## src/rtl/uart_rx_framer_if.sv

```systemverilog
// Byte-stream handshake and frame status signals between the UART receiver,
// the framer and the downstream command logic.
interface uart_rx_framer_if #(
  parameter int unsigned DATA_WIDTH = 8
);
  logic [DATA_WIDTH-1:0] in_data;
  logic                  in_valid;
  logic                  in_ready;
  logic [DATA_WIDTH-1:0] out_data;
  logic                  out_valid;
  logic                  out_ready;
  logic                  out_last;
  logic                  frame_ok;
  logic                  frame_err;
  logic [1:0]            err_code;

  // Environment side: drives the byte source and the downstream ready.
  modport master (
    output in_data, in_valid, out_ready,
    input  in_ready, out_data, out_valid, out_last, frame_ok, frame_err, err_code
  );

  // Framer side.
  modport slave (
    input  in_data, in_valid, out_ready,
    output in_ready, out_data, out_valid, out_last, frame_ok, frame_err, err_code
  );
endinterface

```

## src/rtl/uart_rx_framer.sv

```systemverilog
// Store-and-forward packet framer: SOF, LEN, payload, XOR checksum. Good
// frames are drained downstream; bad or stalled frames are dropped with a status pulse.
module uart_rx_framer #(
  parameter int unsigned DATA_WIDTH     = 8,
  parameter int unsigned MAX_LEN        = 16,
  parameter logic [7:0]  SOF_BYTE       = 8'hA5,
  parameter int unsigned TIMEOUT_CYCLES = 100_000
) (
  input logic              clk,
  input logic              rstn,
  uart_rx_framer_if.slave  bus
);

  localparam int unsigned DW     = DATA_WIDTH;
  localparam int unsigned PTR_W  = $clog2(MAX_LEN + 1);
  localparam int unsigned IDX_W  = (MAX_LEN > 1) ? $clog2(MAX_LEN) : 1;
  localparam int unsigned TCNT_W = (TIMEOUT_CYCLES > 0) ? $clog2(TIMEOUT_CYCLES + 1) : 1;
  localparam logic [TCNT_W-1:0] TCNT_LAST =
    TCNT_W'((TIMEOUT_CYCLES > 0) ? TIMEOUT_CYCLES - 1 : 0);

  typedef enum logic [2:0] {S_HUNT, S_LEN, S_PAYLOAD, S_CHK, S_DRAIN} state_e;

  state_e              state_q, state_d;
  logic [DW-1:0]       mem_q [MAX_LEN];
  logic                mem_we;
  logic [PTR_W-1:0]    len_q, len_d, wr_ptr_q, wr_ptr_d, rd_ptr_q, rd_ptr_d;
  logic [DW-1:0]       chk_q, chk_d;
  logic [TCNT_W-1:0]   tcnt_q, tcnt_d;
  logic                in_ready_q, in_ready_d;
  logic                out_valid_q, out_valid_d, out_last_q, out_last_d;
  logic [DW-1:0]       out_data_q, out_data_d;
  logic                frame_ok_q, frame_ok_d, frame_err_q, frame_err_d;
  logic [1:0]          err_code_q, err_code_d;

  logic          accept, out_xfer, in_frame, timeout_hit, len_bad, last_pay, chk_good;
  logic [DW-1:0] in_byte;
  logic [PTR_W-1:0] rd_next;

  assign in_byte     = bus.in_data;
  assign accept      = bus.in_valid && in_ready_q;
  assign out_xfer    = out_valid_q && bus.out_ready;
  assign in_frame    = (state_q == S_LEN) || (state_q == S_PAYLOAD) || (state_q == S_CHK);
  assign timeout_hit = (TIMEOUT_CYCLES != 0) && in_frame && !accept && (tcnt_q == TCNT_LAST);
  assign len_bad     = (in_byte == '0) || (in_byte > DW'(MAX_LEN));
  assign last_pay    = (wr_ptr_q == len_q - PTR_W'(1));
  assign chk_good    = (in_byte == chk_q);
  assign rd_next     = rd_ptr_q + PTR_W'(1);

  // State register.
  always_ff @(posedge clk) begin
    if (!rstn) state_q <= S_HUNT;
    else       state_q <= state_d;
  end

  // Next-state logic; a timeout overrides everything inside a frame.
  always_comb begin
    state_d = state_q;
    unique case (state_q)
      S_HUNT:    if (accept && (in_byte == SOF_BYTE)) state_d = S_LEN;
      S_LEN:     if (accept) state_d = len_bad ? S_HUNT : S_PAYLOAD;
      S_PAYLOAD: if (accept && last_pay) state_d = S_CHK;
      S_CHK:     if (accept) state_d = chk_good ? S_DRAIN : S_HUNT;
      S_DRAIN:   if (out_xfer && out_last_q) state_d = S_HUNT;
      default:   state_d = S_HUNT;
    endcase
    if (timeout_hit) state_d = S_HUNT;
  end

  // Output and datapath next values.
  always_comb begin
    in_ready_d  = (state_d != S_DRAIN);
    out_valid_d = out_valid_q;
    out_data_d  = out_data_q;
    out_last_d  = out_last_q;
    frame_ok_d  = 1'b0;
    frame_err_d = 1'b0;
    err_code_d  = err_code_q;
    len_d       = len_q;
    chk_d       = chk_q;
    wr_ptr_d    = wr_ptr_q;
    rd_ptr_d    = rd_ptr_q;
    mem_we      = 1'b0;
    tcnt_d      = '0;
    if ((TIMEOUT_CYCLES != 0) && in_frame && !accept && !timeout_hit) tcnt_d = tcnt_q + TCNT_W'(1);

    unique case (state_q)
      S_LEN: if (accept) begin
        if (len_bad) begin
          frame_err_d = 1'b1;
          err_code_d  = 2'd1;
        end else begin
          len_d    = PTR_W'(in_byte);
          chk_d    = in_byte;
          wr_ptr_d = '0;
        end
      end
      S_PAYLOAD: if (accept) begin
        mem_we   = 1'b1;
        chk_d    = chk_q ^ in_byte;
        wr_ptr_d = wr_ptr_q + PTR_W'(1);
      end
      S_CHK: if (accept) begin
        if (chk_good) begin
          frame_ok_d  = 1'b1;
          err_code_d  = 2'd0;
          rd_ptr_d    = '0;
          out_valid_d = 1'b1;
          out_data_d  = mem_q[0];
          out_last_d  = (len_q == PTR_W'(1));
        end else begin
          frame_err_d = 1'b1;
          err_code_d  = 2'd2;
        end
      end
      // Present the next buffered byte as soon as the current one is taken.
      S_DRAIN: if (out_xfer) begin
        if (out_last_q) begin
          out_valid_d = 1'b0;
          out_last_d  = 1'b0;
        end else begin
          rd_ptr_d   = rd_next;
          out_data_d = mem_q[IDX_W'(rd_next)];
          out_last_d = (rd_next == len_q - PTR_W'(1));
        end
      end
      default: ;
    endcase

    if (timeout_hit) begin
      frame_err_d = 1'b1;
      err_code_d  = 2'd3;
    end
  end

  always_ff @(posedge clk) begin
    if (!rstn) begin
      len_q       <= '0;
      chk_q       <= '0;
      wr_ptr_q    <= '0;
      rd_ptr_q    <= '0;
      tcnt_q      <= '0;
      in_ready_q  <= 1'b1;
      out_valid_q <= 1'b0;
      out_data_q  <= '0;
      out_last_q  <= 1'b0;
      frame_ok_q  <= 1'b0;
      frame_err_q <= 1'b0;
      err_code_q  <= 2'd0;
    end else begin
      len_q       <= len_d;
      chk_q       <= chk_d;
      wr_ptr_q    <= wr_ptr_d;
      rd_ptr_q    <= rd_ptr_d;
      tcnt_q      <= tcnt_d;
      in_ready_q  <= in_ready_d;
      out_valid_q <= out_valid_d;
      out_data_q  <= out_data_d;
      out_last_q  <= out_last_d;
      frame_ok_q  <= frame_ok_d;
      frame_err_q <= frame_err_d;
      err_code_q  <= err_code_d;
    end
  end

  // Payload buffer; contents are meaningless until a frame has been written.
  always_ff @(posedge clk) begin
    if (mem_we) mem_q[IDX_W'(wr_ptr_q)] <= in_byte;
  end

  assign bus.in_ready  = in_ready_q;
  assign bus.out_valid = out_valid_q;
  assign bus.out_data  = out_data_q;
  assign bus.out_last  = out_last_q;
  assign bus.frame_ok  = frame_ok_q;
  assign bus.frame_err = frame_err_q;
  assign bus.err_code  = err_code_q;

endmodule

```

## src/flat_wrapper.sv

```systemverilog
// flat-port wrapper written by rule: the top's interface ports become plain ports
module uart_rx_framer_flat 
#(
  parameter int unsigned DATA_WIDTH     = 8,
  parameter int unsigned MAX_LEN        = 16,
  parameter logic [7:0]  SOF_BYTE       = 8'hA5,
  parameter int unsigned TIMEOUT_CYCLES = 100_000
)
  (clk, rstn, bus_in_data, bus_in_valid, bus_out_ready, bus_in_ready, bus_out_data, bus_out_valid, bus_out_last, bus_frame_ok, bus_frame_err, bus_err_code);
  uart_rx_framer_if #(.DATA_WIDTH(DATA_WIDTH)) bus_i ();
  input logic clk;
  input logic rstn;
  input wire logic [$bits(bus_i.in_data)-1:0] bus_in_data;
  input wire logic [$bits(bus_i.in_valid)-1:0] bus_in_valid;
  input wire logic [$bits(bus_i.out_ready)-1:0] bus_out_ready;
  output wire logic [$bits(bus_i.in_ready)-1:0] bus_in_ready;
  output wire logic [$bits(bus_i.out_data)-1:0] bus_out_data;
  output wire logic [$bits(bus_i.out_valid)-1:0] bus_out_valid;
  output wire logic [$bits(bus_i.out_last)-1:0] bus_out_last;
  output wire logic [$bits(bus_i.frame_ok)-1:0] bus_frame_ok;
  output wire logic [$bits(bus_i.frame_err)-1:0] bus_frame_err;
  output wire logic [$bits(bus_i.err_code)-1:0] bus_err_code;
  assign bus_i.in_data = bus_in_data;
  assign bus_i.in_valid = bus_in_valid;
  assign bus_i.out_ready = bus_out_ready;
  assign bus_in_ready = bus_i.in_ready;
  assign bus_out_data = bus_i.out_data;
  assign bus_out_valid = bus_i.out_valid;
  assign bus_out_last = bus_i.out_last;
  assign bus_frame_ok = bus_i.frame_ok;
  assign bus_frame_err = bus_i.frame_err;
  assign bus_err_code = bus_i.err_code;
  uart_rx_framer #(.DATA_WIDTH(DATA_WIDTH), .MAX_LEN(MAX_LEN), .SOF_BYTE(SOF_BYTE), .TIMEOUT_CYCLES(TIMEOUT_CYCLES)) u_core (.clk(clk), .rstn(rstn), .bus(bus_i));
endmodule
```

## config.mk

```make
export PLATFORM = asap7
export DESIGN_NAME = uart_rx_framer_flat
export DESIGN_NICKNAME = d
export VERILOG_FILES = /design/src/rtl/uart_rx_framer_if.sv /design/src/rtl/uart_rx_framer.sv /design/src/flat_wrapper.sv
export SDC_FILE = /design/constraint.sdc
export NUM_CORES = 1
export LEC_CHECK = 0
export BUFFER_PORTS_ARGS = -buffer_cell BUFx2_ASAP7_75t_R
export CAP_MARGIN = 20
export CELL_PAD_IN_SITES_DETAIL_PLACEMENT = 0
export CELL_PAD_IN_SITES_GLOBAL_PLACEMENT = 1
export CORE_AREA = 1 1 16.8 17
export CORNER = BC
export DETAILED_ROUTE_END_ITERATION = 10
export DIE_AREA = 0 0 17.8 18
export PLACE_DENSITY = 0.93
export SLEW_MARGIN = 20
export SYNTH_ARGS = -nofsm -noshare
export SYNTH_HDL_FRONTEND = slang
export SYNTH_SLANG_ARGS = --single-unit
```

## constraint.sdc

```tcl
# times in ps, capacitances in fF
create_clock -name clk -period 420 [get_ports clk]
set_input_delay 105 -clock clk [delete_from_list [all_inputs] [get_ports clk]]
set_output_delay 105 -clock clk [all_outputs]
set_load 1 [all_outputs]
```

# == Word level (Yosys, flattened, before mapping) ==
# Memories as Yosys holds them, arrays and structs flattened.
# Cells that the tools add are included.
# totals
ff_bits,58
ram_bits,128
input_bits,12
out_inout_bits,15
mem_count,1
# classes
add_sub_neg,4
magnitude_cmp,1
n_eq_ne,22
mux,54
bitwise,2
reduce_logical,26
# mem_list
name,words,width,rd,rd_ports_with_merged_regs,wr,line,source
u_core.mem_q,16,8,2,0,1,uart_rx_framer.sv:24,logic [DW-1:0] mem_q [MAX_LEN];
# op_table
cell,count
two-way mux 8 bit,7
two-way mux 5 bit,7
case mux 8 bit (2 select lines),2
two-way mux 3 bit,7
case mux 5 bit (2 select lines),2
two-way mux 1 bit,18
"adder 17 x 1 -> 17 bit, second input constant",1
"== test 17 bit, second input constant",1
case mux 3 bit (5 select lines),1
two-way mux 2 bit,6
"inequality test 2 x 1 -> 1 bit, second input constant",6
AND reduction 4 bit,3
"adder 5 x 1 -> 5 bit, second input constant",2
== test 5 bit,2
AND reduction 5 bit,2
"inequality test 3 x 1 -> 1 bit, second input constant",3
== test 8 bit,1
"== test 8 bit, second input constant",1
"greater-than comparator 8 x 5 -> 1 bit, second input constant",1
logical AND 1 bit,8
zero test 8 bit,1
bitwise XOR 8 bit,1
"== test 3 x 2 -> 1 bit, second input constant",2
case mux 1 bit (2 select lines),3
other kinds (15),21

# == Logic depth before layout (Yosys ltp) ==
# Gate-level depths: netlist of run 1.
# logic_depth
word_depth,8
depth_mapped,9
ltp_nobuf,6

# == Worst setup path before layout of run 1 ==
# No wires, ideal clock.
# synth_path
path_kind,input port to flip-flop
startpoint,input port bus_in_data[6]
endpoint,"register u_core.out_data_q[5], in the netlist u_core.bus.out_data[5]"
setup_time_ps,15.4
arrival_time_ps,269.0
t_required_ps,404.6
setup_slack_ps,135.6
path_stages,8
path_buffers,2
path_cell_list,BUFx2 XOR2x2 AND4x1 AO21x1 BUFx2 AND3x4 OA211x2 AO32x1
# synth_via
elab_chain_cells,3
# synth_lines
element,line,source
"start, declared",flat_wrapper.sv:13,input wire logic [$bits(bus_i.in_data)-1:0] bus_in_data;
== test 8 bit,uart_rx_framer.sv:46,assign chk_good = (in_byte == chk_q);
inequality test 2 x 1 -> 1 bit (no source line),--,
AND reduction 5 bit (no source line),--,
"end signal, assigned",uart_rx_framer.sv:157,out_data_q <= out_data_d;
"end, declared",uart_rx_framer.sv:31,"logic [DW-1:0] out_data_q, out_data_d;"
# Every way passes these cells.
# A chain may end at the register's enable or synchronous reset.

# == Worst setup path after layout of run 1 ==
# layout_path
startpoint,register u_core.rd_ptr_q[1]
endpoint,"register u_core.out_last_q, in the netlist u_core.bus.out_last"
# layout_via
elab_chain_cells,5
# layout_lines
element,line,source
"start, declared",uart_rx_framer.sv:26,"logic [PTR_W-1:0] len_q, len_d, wr_ptr_q, wr_ptr_d, rd_ptr_q, rd_ptr_d;"
"start signal, assigned",uart_rx_framer.sv:153,rd_ptr_q <= rd_ptr_d;
adder 5 x 1 -> 5 bit,uart_rx_framer.sv:47,assign rd_next = rd_ptr_q + PTR_W'(1);
== test 5 bit,uart_rx_framer.sv:123,out_last_d = (rd_next == len_q - PTR_W'(1));
two-way mux 1 bit,uart_rx_framer.sv:117,if (out_last_q) begin
two-way mux 1 bit,uart_rx_framer.sv:116,S_DRAIN: if (out_xfer) begin
case mux 1 bit (2 select lines),uart_rx_framer.sv:86,unique case (state_q)
"end signal, assigned",uart_rx_framer.sv:158,out_last_q <= out_last_d;
"end, declared",uart_rx_framer.sv:30,"logic out_valid_q, out_valid_d, out_last_q, out_last_d;"
# Every way passes these cells. The select of a mux whose other input is x is not followed.

==> results of run 1 <==
==> registers in the layout, summed over array words and instances (netlist names), 2 cells and up <==
register             cells
u_core.rd_ptr_q          5
u_core.state_q           3
u_core.bus.err_code      2
u_core.bus.out_data      8
u_core.chk_q             8
u_core.mem_q           128
u_core.wr_ptr_q          5
u_core.tcnt_q           17
u_core.len_q             5
==> worst max-delay path: cells and delay by family, from the launching register on <==
family | cells | cell delay, ps
AOI/OAI and AO/OA | 1 | 20
DFF | 1 | 89
and+or+nand+nor | 4 | 136
xor gates and xnor gates | 1 | 31
==> cell type report <==
cell class	instances	area (sq um)	share of cell area [%]
Clock buffer	24	5.50	3.94
Clock inverter	8	1.39	0.993
Inverter	71	3.13	2.25
Multi-Input combinational cell	664	69.2	49.6
Sequential cell	186	54.3	38.9
Tap cell	116	3.38	2.42
Timing Repair Buffer	34	2.65	1.90
==> layer usage <==
layer | wire length, um | GRT usage (%) | share of wire (%)
M2 | 1080 | 26.1 | 39
M3 | 1380 | 21.0 | 49
M4 | 304 | 2.51 | 11
M5 | 44 | 2.02 | 1.6
M6 | 0 | 0 | 0
M7 | 0 | 0 | 0
==> power by group through the flow <==
stage               clock network (mW)  logic [mW]  registers, mW
floorplan                            0      0.0294          0.696
global placement                     0      0.0344          0.696
detailed placement                   0      0.0345          0.696
CTS                              0.677      0.0347          0.673
global route                     0.695      0.0362          0.672
finish                           0.677      0.0349          0.672
==> logic make-up (layout without fill, tap and decap cells) <==
family | after synthesis | after routing | synth area share, %
XOR/XNOR | 28 | 28 | 3.39
flip-flops | 186 | 186 | 40.8
buffers and inverters | 153 | 137 | 7.07
AND/OR/NAND/NOR | 323 | 323 | 22.4
AO/OA/AOI/OAI | 313 | 313 | 26.3
==> stage by stage <==
step | area, sq um | util, % | power, mW | hold WS (ps)
floorplan | 133 | - | 0.725 | 43.2
global placement | 133 | 53.7 | 0.730 | 44.2
detailed placement | 133 | 53.7 | 0.731 | 44.1
CTS | 140 | 56.5 | 1.38 | 44.6
global route | 140 | 56.5 | 1.40 | 46.1
finish | 140 | 56.5 | 1.38 | 44.7
==> cells in the final DEF (no fill, tap or decap), drive strengths merged, types with 6 or more instances in the layout <==
cell type	synthesis	routed
XOR2	15	15
NOR2	34	34
XNOR2	13	13
OA22	10	10
OR5	6	6
OA211	48	48
AOI22	6	6
AOI211	13	13
BUF	82	58
OAI21	12	12
INV	71	77
OA21	108	108
AO21	73	73
DFFHQN	186	186
OR2	15	15
NAND2	130	130
OR4	10	10
OA222	7	7
AND4	15	15
OR3	23	23
AND2	31	31
AO32	18	18
AND3	50	50
==> path summary, 6_finish.rpt <==
path	to	slack, ps	depth (start not counted)	from
max	u_core.bus.out_last	122	6	u_core.rd_ptr_q[1]
min	u_core.mem_q[10][6]	45	2	u_core.mem_q[10][6]
max reg2reg	u_core.bus.out_last	122	6	u_core.rd_ptr_q[1]
min reg2reg	u_core.mem_q[10][6]	45	2	u_core.mem_q[10][6]
==> results by group, run 1 <==
Status
  – Outcome: finished clean

Clock tree
  – CTS Buffer Depth: 2
  – CTS tree: done
  – Worst-skew pair later-pin latency: 67 ps
  – TritonCTS Buffers: 17
  – Setup repair bufs after CTS: 0
  – CTS resizes: 0
  – Clk slew on worst S/H paths: 16 ps
  – Hold buffer count at cts: 0
  – Clock Sinks: 186
  – H-tree levels: 4
  – CTS root buffer: BUFx4

Synth
  – Netlist cell types: 42
  – Sequential share of the synthesized area: 40.8%
  – FFs w/ async S/R, synth: 0%
  – Largest cells by area after synthesis: DFFHQNx1, NAND2x1, OA21x2, AO21x1, OA211x2
  – Yosys Warn Count: 1
  – Mapped Area: 133 sq um
  – Predominant post-synthesis flop cell: DFFHQNx1
  – Post-Synthesis Cells: 1003
  – Avg Inst Size Synth: 0.132 sq um
  – Most instantiated cells after synthesis: DFFHQNx1, NAND2x1, OA21x2
  – Most common cell in the netlist: DFFHQNx1
  – Syn Nets: 1015
  – Largest area contributor in the netlist: DFFHQNx1
  – Number of synthesized register bits: 186
  – Post-synth top area share: 40.8%

Timing
  – Slew margin rel.: 60.9%
  – Slew Limit Fails: 0
  – Finish-stage setup viols: 0
  – Fin worst setup slack: 122 ps
  – Final period utilization: 70.9%
  – Clk_skew: 6.59 ps
  – Minimum clock period: 298 ps
  – Worst-margin pin slew: 125 ps
  – Fmax: 3.36 GHz
  – RSZ-0062 raised after global routing: no
  – Setup TNS: 0 ps
  – Final Hold Viols: 0

Floorplanning
  – Die area: 320 sq um
  – Io pins: 27
  – Core ar.: 247 sq um
  – Site row count: 58
  – DIE WIDTH: 17.8 um
  – Initial core utilization: 53.8%
  – Chip height: 18 um

Layout
  – Layout cell share with drive strength beyond 1: 32.9%
  – Post-route non-filler standard cell count: 1103
  – Antenna cells: 0
  – Area growth, synth to finish: 5.03%
  – FILL cells: 1195
  – Nets: 986

Power
  – Peak VDD IR: 4880 uV
  – Net switching power: 0.311 mW
  – Sw frac: 22.5%
  – Flop pwr share: 48.5%
  – Pint: 1.07 mW
  – PwrDens: 9920 nW/um^2
  – Clock share of power: 48.9%
  – Leakage Power: 98.8 nW
  – Combinational power share: 2.5%

Place
  – Setup WS pre-CTS: 99.1 ps
  – Routability congestion estimate: 0.573
  – Dpl cells: 1071
  – IO buf count: 26
  – HPWL Detailed: 1830 um

Setup path
  – CP max stage delay: 89 ps
  – CP max FO: 31
  – Worst Path Class, Setup: register to register
  – Critical Path RT: 476 ps
  – Worst Path Arrival: 353 ps
  – Startpoint types: register
  – Crit end category: register
  – Critical-path top delay cell: DFFHQNx2
  – Critical-path cell list: NOR3x2 > NOR2x1 > XOR2x2 > OR4x1 > NAND3x1 > OA211x2

Global route
  – Overflow after GRT: 0
  – First-pass GRT wire length: 4310 um
  – Number of global-route vias before repair: 8079
  – Largest net degree at the start of global routing: 50
  – GRT Resource Usage Total: 10.6%

Routing
  – DRT Pass-1 Iters: 4
  – DR WL/cell: 2.55 um
  – DRT iter0 DRCs: 285
  – WL final: 2810 um
  – Vias per cell: 8.30
  – DR DRC count: 0
  – Via count: 9156
  – Antenna-violating nets left: 0

Job
  – Max Cap Viol: 0

Hold path
  – Min-delay worst type: register to register
Note: power is estimated with default switching activity, not from simulation.
==> run 2: changes to the inputs <==
- CORE_AREA: 1 1 16.8 17 -> 1 1 18.1 18.3
- DIE_AREA: 0 0 17.8 18 -> 0 0 19.1 19.3
- PLACE_DENSITY: 0.93 -> 0.85
- clock period: 420 -> 240 ps (I/O delays scaled with it)
==> results by group, run 2 (synthesis results as in run 1) <==
Setup path
  – Startpoint types: register
  – Worst Path Class, Setup: register to register
  – Critical Path RT: 302 ps
  – Worst Path Arrival: 288 ps
  – CP max FO: 39
  – Crit end category: register

Layout
  – Commonest non-fill, non-tap cell in the layout: DFFHQNx1
  – Max reg flops: 128
  – Most flops, register: u_core.mem_q
  – Layout cell share with drive strength beyond 1: 36.4%
  – FILL cells: 1425
  – Area growth, synth to finish: 9.09%
  – Antenna cells: 0
  – Largest registers: u_core.mem_q: 128 flops, u_core.tcnt_q: 17 flops
  – Most frequent cells in the layout: DFFHQNx1, NAND2x1, OA21x2
  – Nets: 1041

Routing
  – DRT iter0 DRCs: 272
  – Antenna-violating nets left: 0
  – DR DRC count: 0
  – Vias per cell: 7.86
  – WL final: 2780 um
  – M3 WL: 1340 um
  – DR WL/cell: 2.38 um
  – DRT Pass-1 Iters: 4
  – M2 wire length: 1130 um
  – Via count: 9177
  – DR WL M4: 260 um

Floorplanning
  – Initial core utilization: 45.8%
  – Core ar.: 290 sq um
  – DIE WIDTH: 19.1 um
  – Die area: 369 sq um
  – Chip height: 19.3 um
  – Site row count: 63
  – Io pins: 27

Clock tree
  – CTS resizes: 0
  – CTS Buffer Depth: 2
  – Hold buffer count at cts: 0
  – TritonCTS Buffers: 17
  – Clk slew on worst S/H paths: 15 ps
  – Worst-skew pair later-pin latency: 65 ps
  – Setup repair bufs after CTS: 0
  – H-tree levels: 4
  – Clock Sinks: 186
  – CTS root buffer: BUFx4
  – CTS tree: done

Timing
  – Minimum clock period: 227 ps
  – Slew Limit Fails: 0
  – Final Hold Viols: 0
  – Setup TNS: 0 ps
  – Clk_skew: 5.91 ps
  – RSZ-0062 raised after global routing: no
  – Fmax: 4.41 GHz
  – Slew margin rel.: 75.9%
  – Hold slack: 29.3 ps
  – Worst-margin pin slew: 77.3 ps
  – Finish-stage setup viols: 0
  – Final period utilization: 94.4%

Power
  – PwrDens: 15700 nW/um^2
  – Leakage Power: 107 nW
  – Peak VDD IR: 7220 uV

Place
  – Routability congestion estimate: 0.558
  – HPWL Detailed: 1920 um
  – IO buf count: 26

Global route
  – GRT Resource Usage Total: 9.23%
  – Number of global-route vias before repair: 7978
  – First-pass GRT wire length: 4260 um
  – Largest net degree at the start of global routing: 40
  – Overflow after GRT: 0

Job
  – Max Cap Viol: 0

Hold path
  – Min-delay worst type: input pin to register

Status
  – Outcome: finished clean
run 2: changes by cell type in the layout (fill, tap and decap cells not counted), moves of 3 or more:
cell | before | now
BUFx24 | 4 | 1
BUFx3 | 7 | 45
BUFx6f | 1 | 18
INVx6 | 4 | 1
run 2: per-layer routing:
layer	GRT usage (%)	part of all wire, %
M6	0	0
M7	0	0
M3	18.3	48
M5	1.95	1.5
M2	22.7	41
M4	1.83	9.4
run 2: stage by stage:
stage | cells | worst slack [ps] | instance area, sq um | power [mW] | util, %
floorplan | 1003 | 0.622 | 133 | 1.27 | -
global placement | 1136 | 5.17 | 139 | 1.29 | 47.8
detailed placement | 1136 | 2.79 | 139 | 1.29 | 47.8
CTS | 1167 | 13.6 | 145 | 2.28 | 49.9
global route | 1167 | 4.70 | 145 | 2.31 | 49.9
finish | 1167 | 13.5 | 145 | 2.27 | 49.9
run 2: final timing paths:
check,slack (ps),endpoint,startpoint,cells after the start
worst max register to register,13,u_core.bus.out_data[1],u_core.rd_ptr_q[0],9
worst min register to register,45,u_core.mem_q[5][5],u_core.mem_q[5][5],2
worst min-delay path,29,u_core.chk_q[3],bus_in_data[3],3
worst max-delay path,13,u_core.bus.out_data[1],u_core.rd_ptr_q[0],9
run 2: area by class of cell:
| cell class | count | area (sq um) | share of cell area [%] |
|---|---|---|---|
| clock buffers | 20 | 4.16 | 2.87 |
| clock inverters | 11 | 2.03 | 1.40 |
| inverters | 71 | 3.13 | 2.16 |
| multi-input cells | 664 | 69.2 | 47.8 |
| flip-flops and latches | 186 | 54.3 | 37.4 |
| well taps | 126 | 3.67 | 2.53 |
| repair buffers | 89 | 8.46 | 5.83 |
run 2: worst max-delay path: stages, from the launching register on:
cell      delay [ps]
DFFHQNx1          45
BUFx6f            25
NOR3x2            13
BUFx3             21
NOR2x1            16
BUFx3             24
AOI211x1          17
AOI211x1          11
OR3x1             22
AO32x1            21
run 2: power breakdown:
| part | switching (mW) | internal, mW | total [mW] | leakage, nW |
|---|---|---|---|---|
| registers | 0.00338 | 1.17 | 1.18 | 26.4 |
| clock network | 0.496 | 0.525 | 1.02 | 4.95 |
| logic | 0.0442 | 0.0285 | 0.0728 | 75.2 |
| total | 0.544 | 1.73 | 2.27 | 107 |
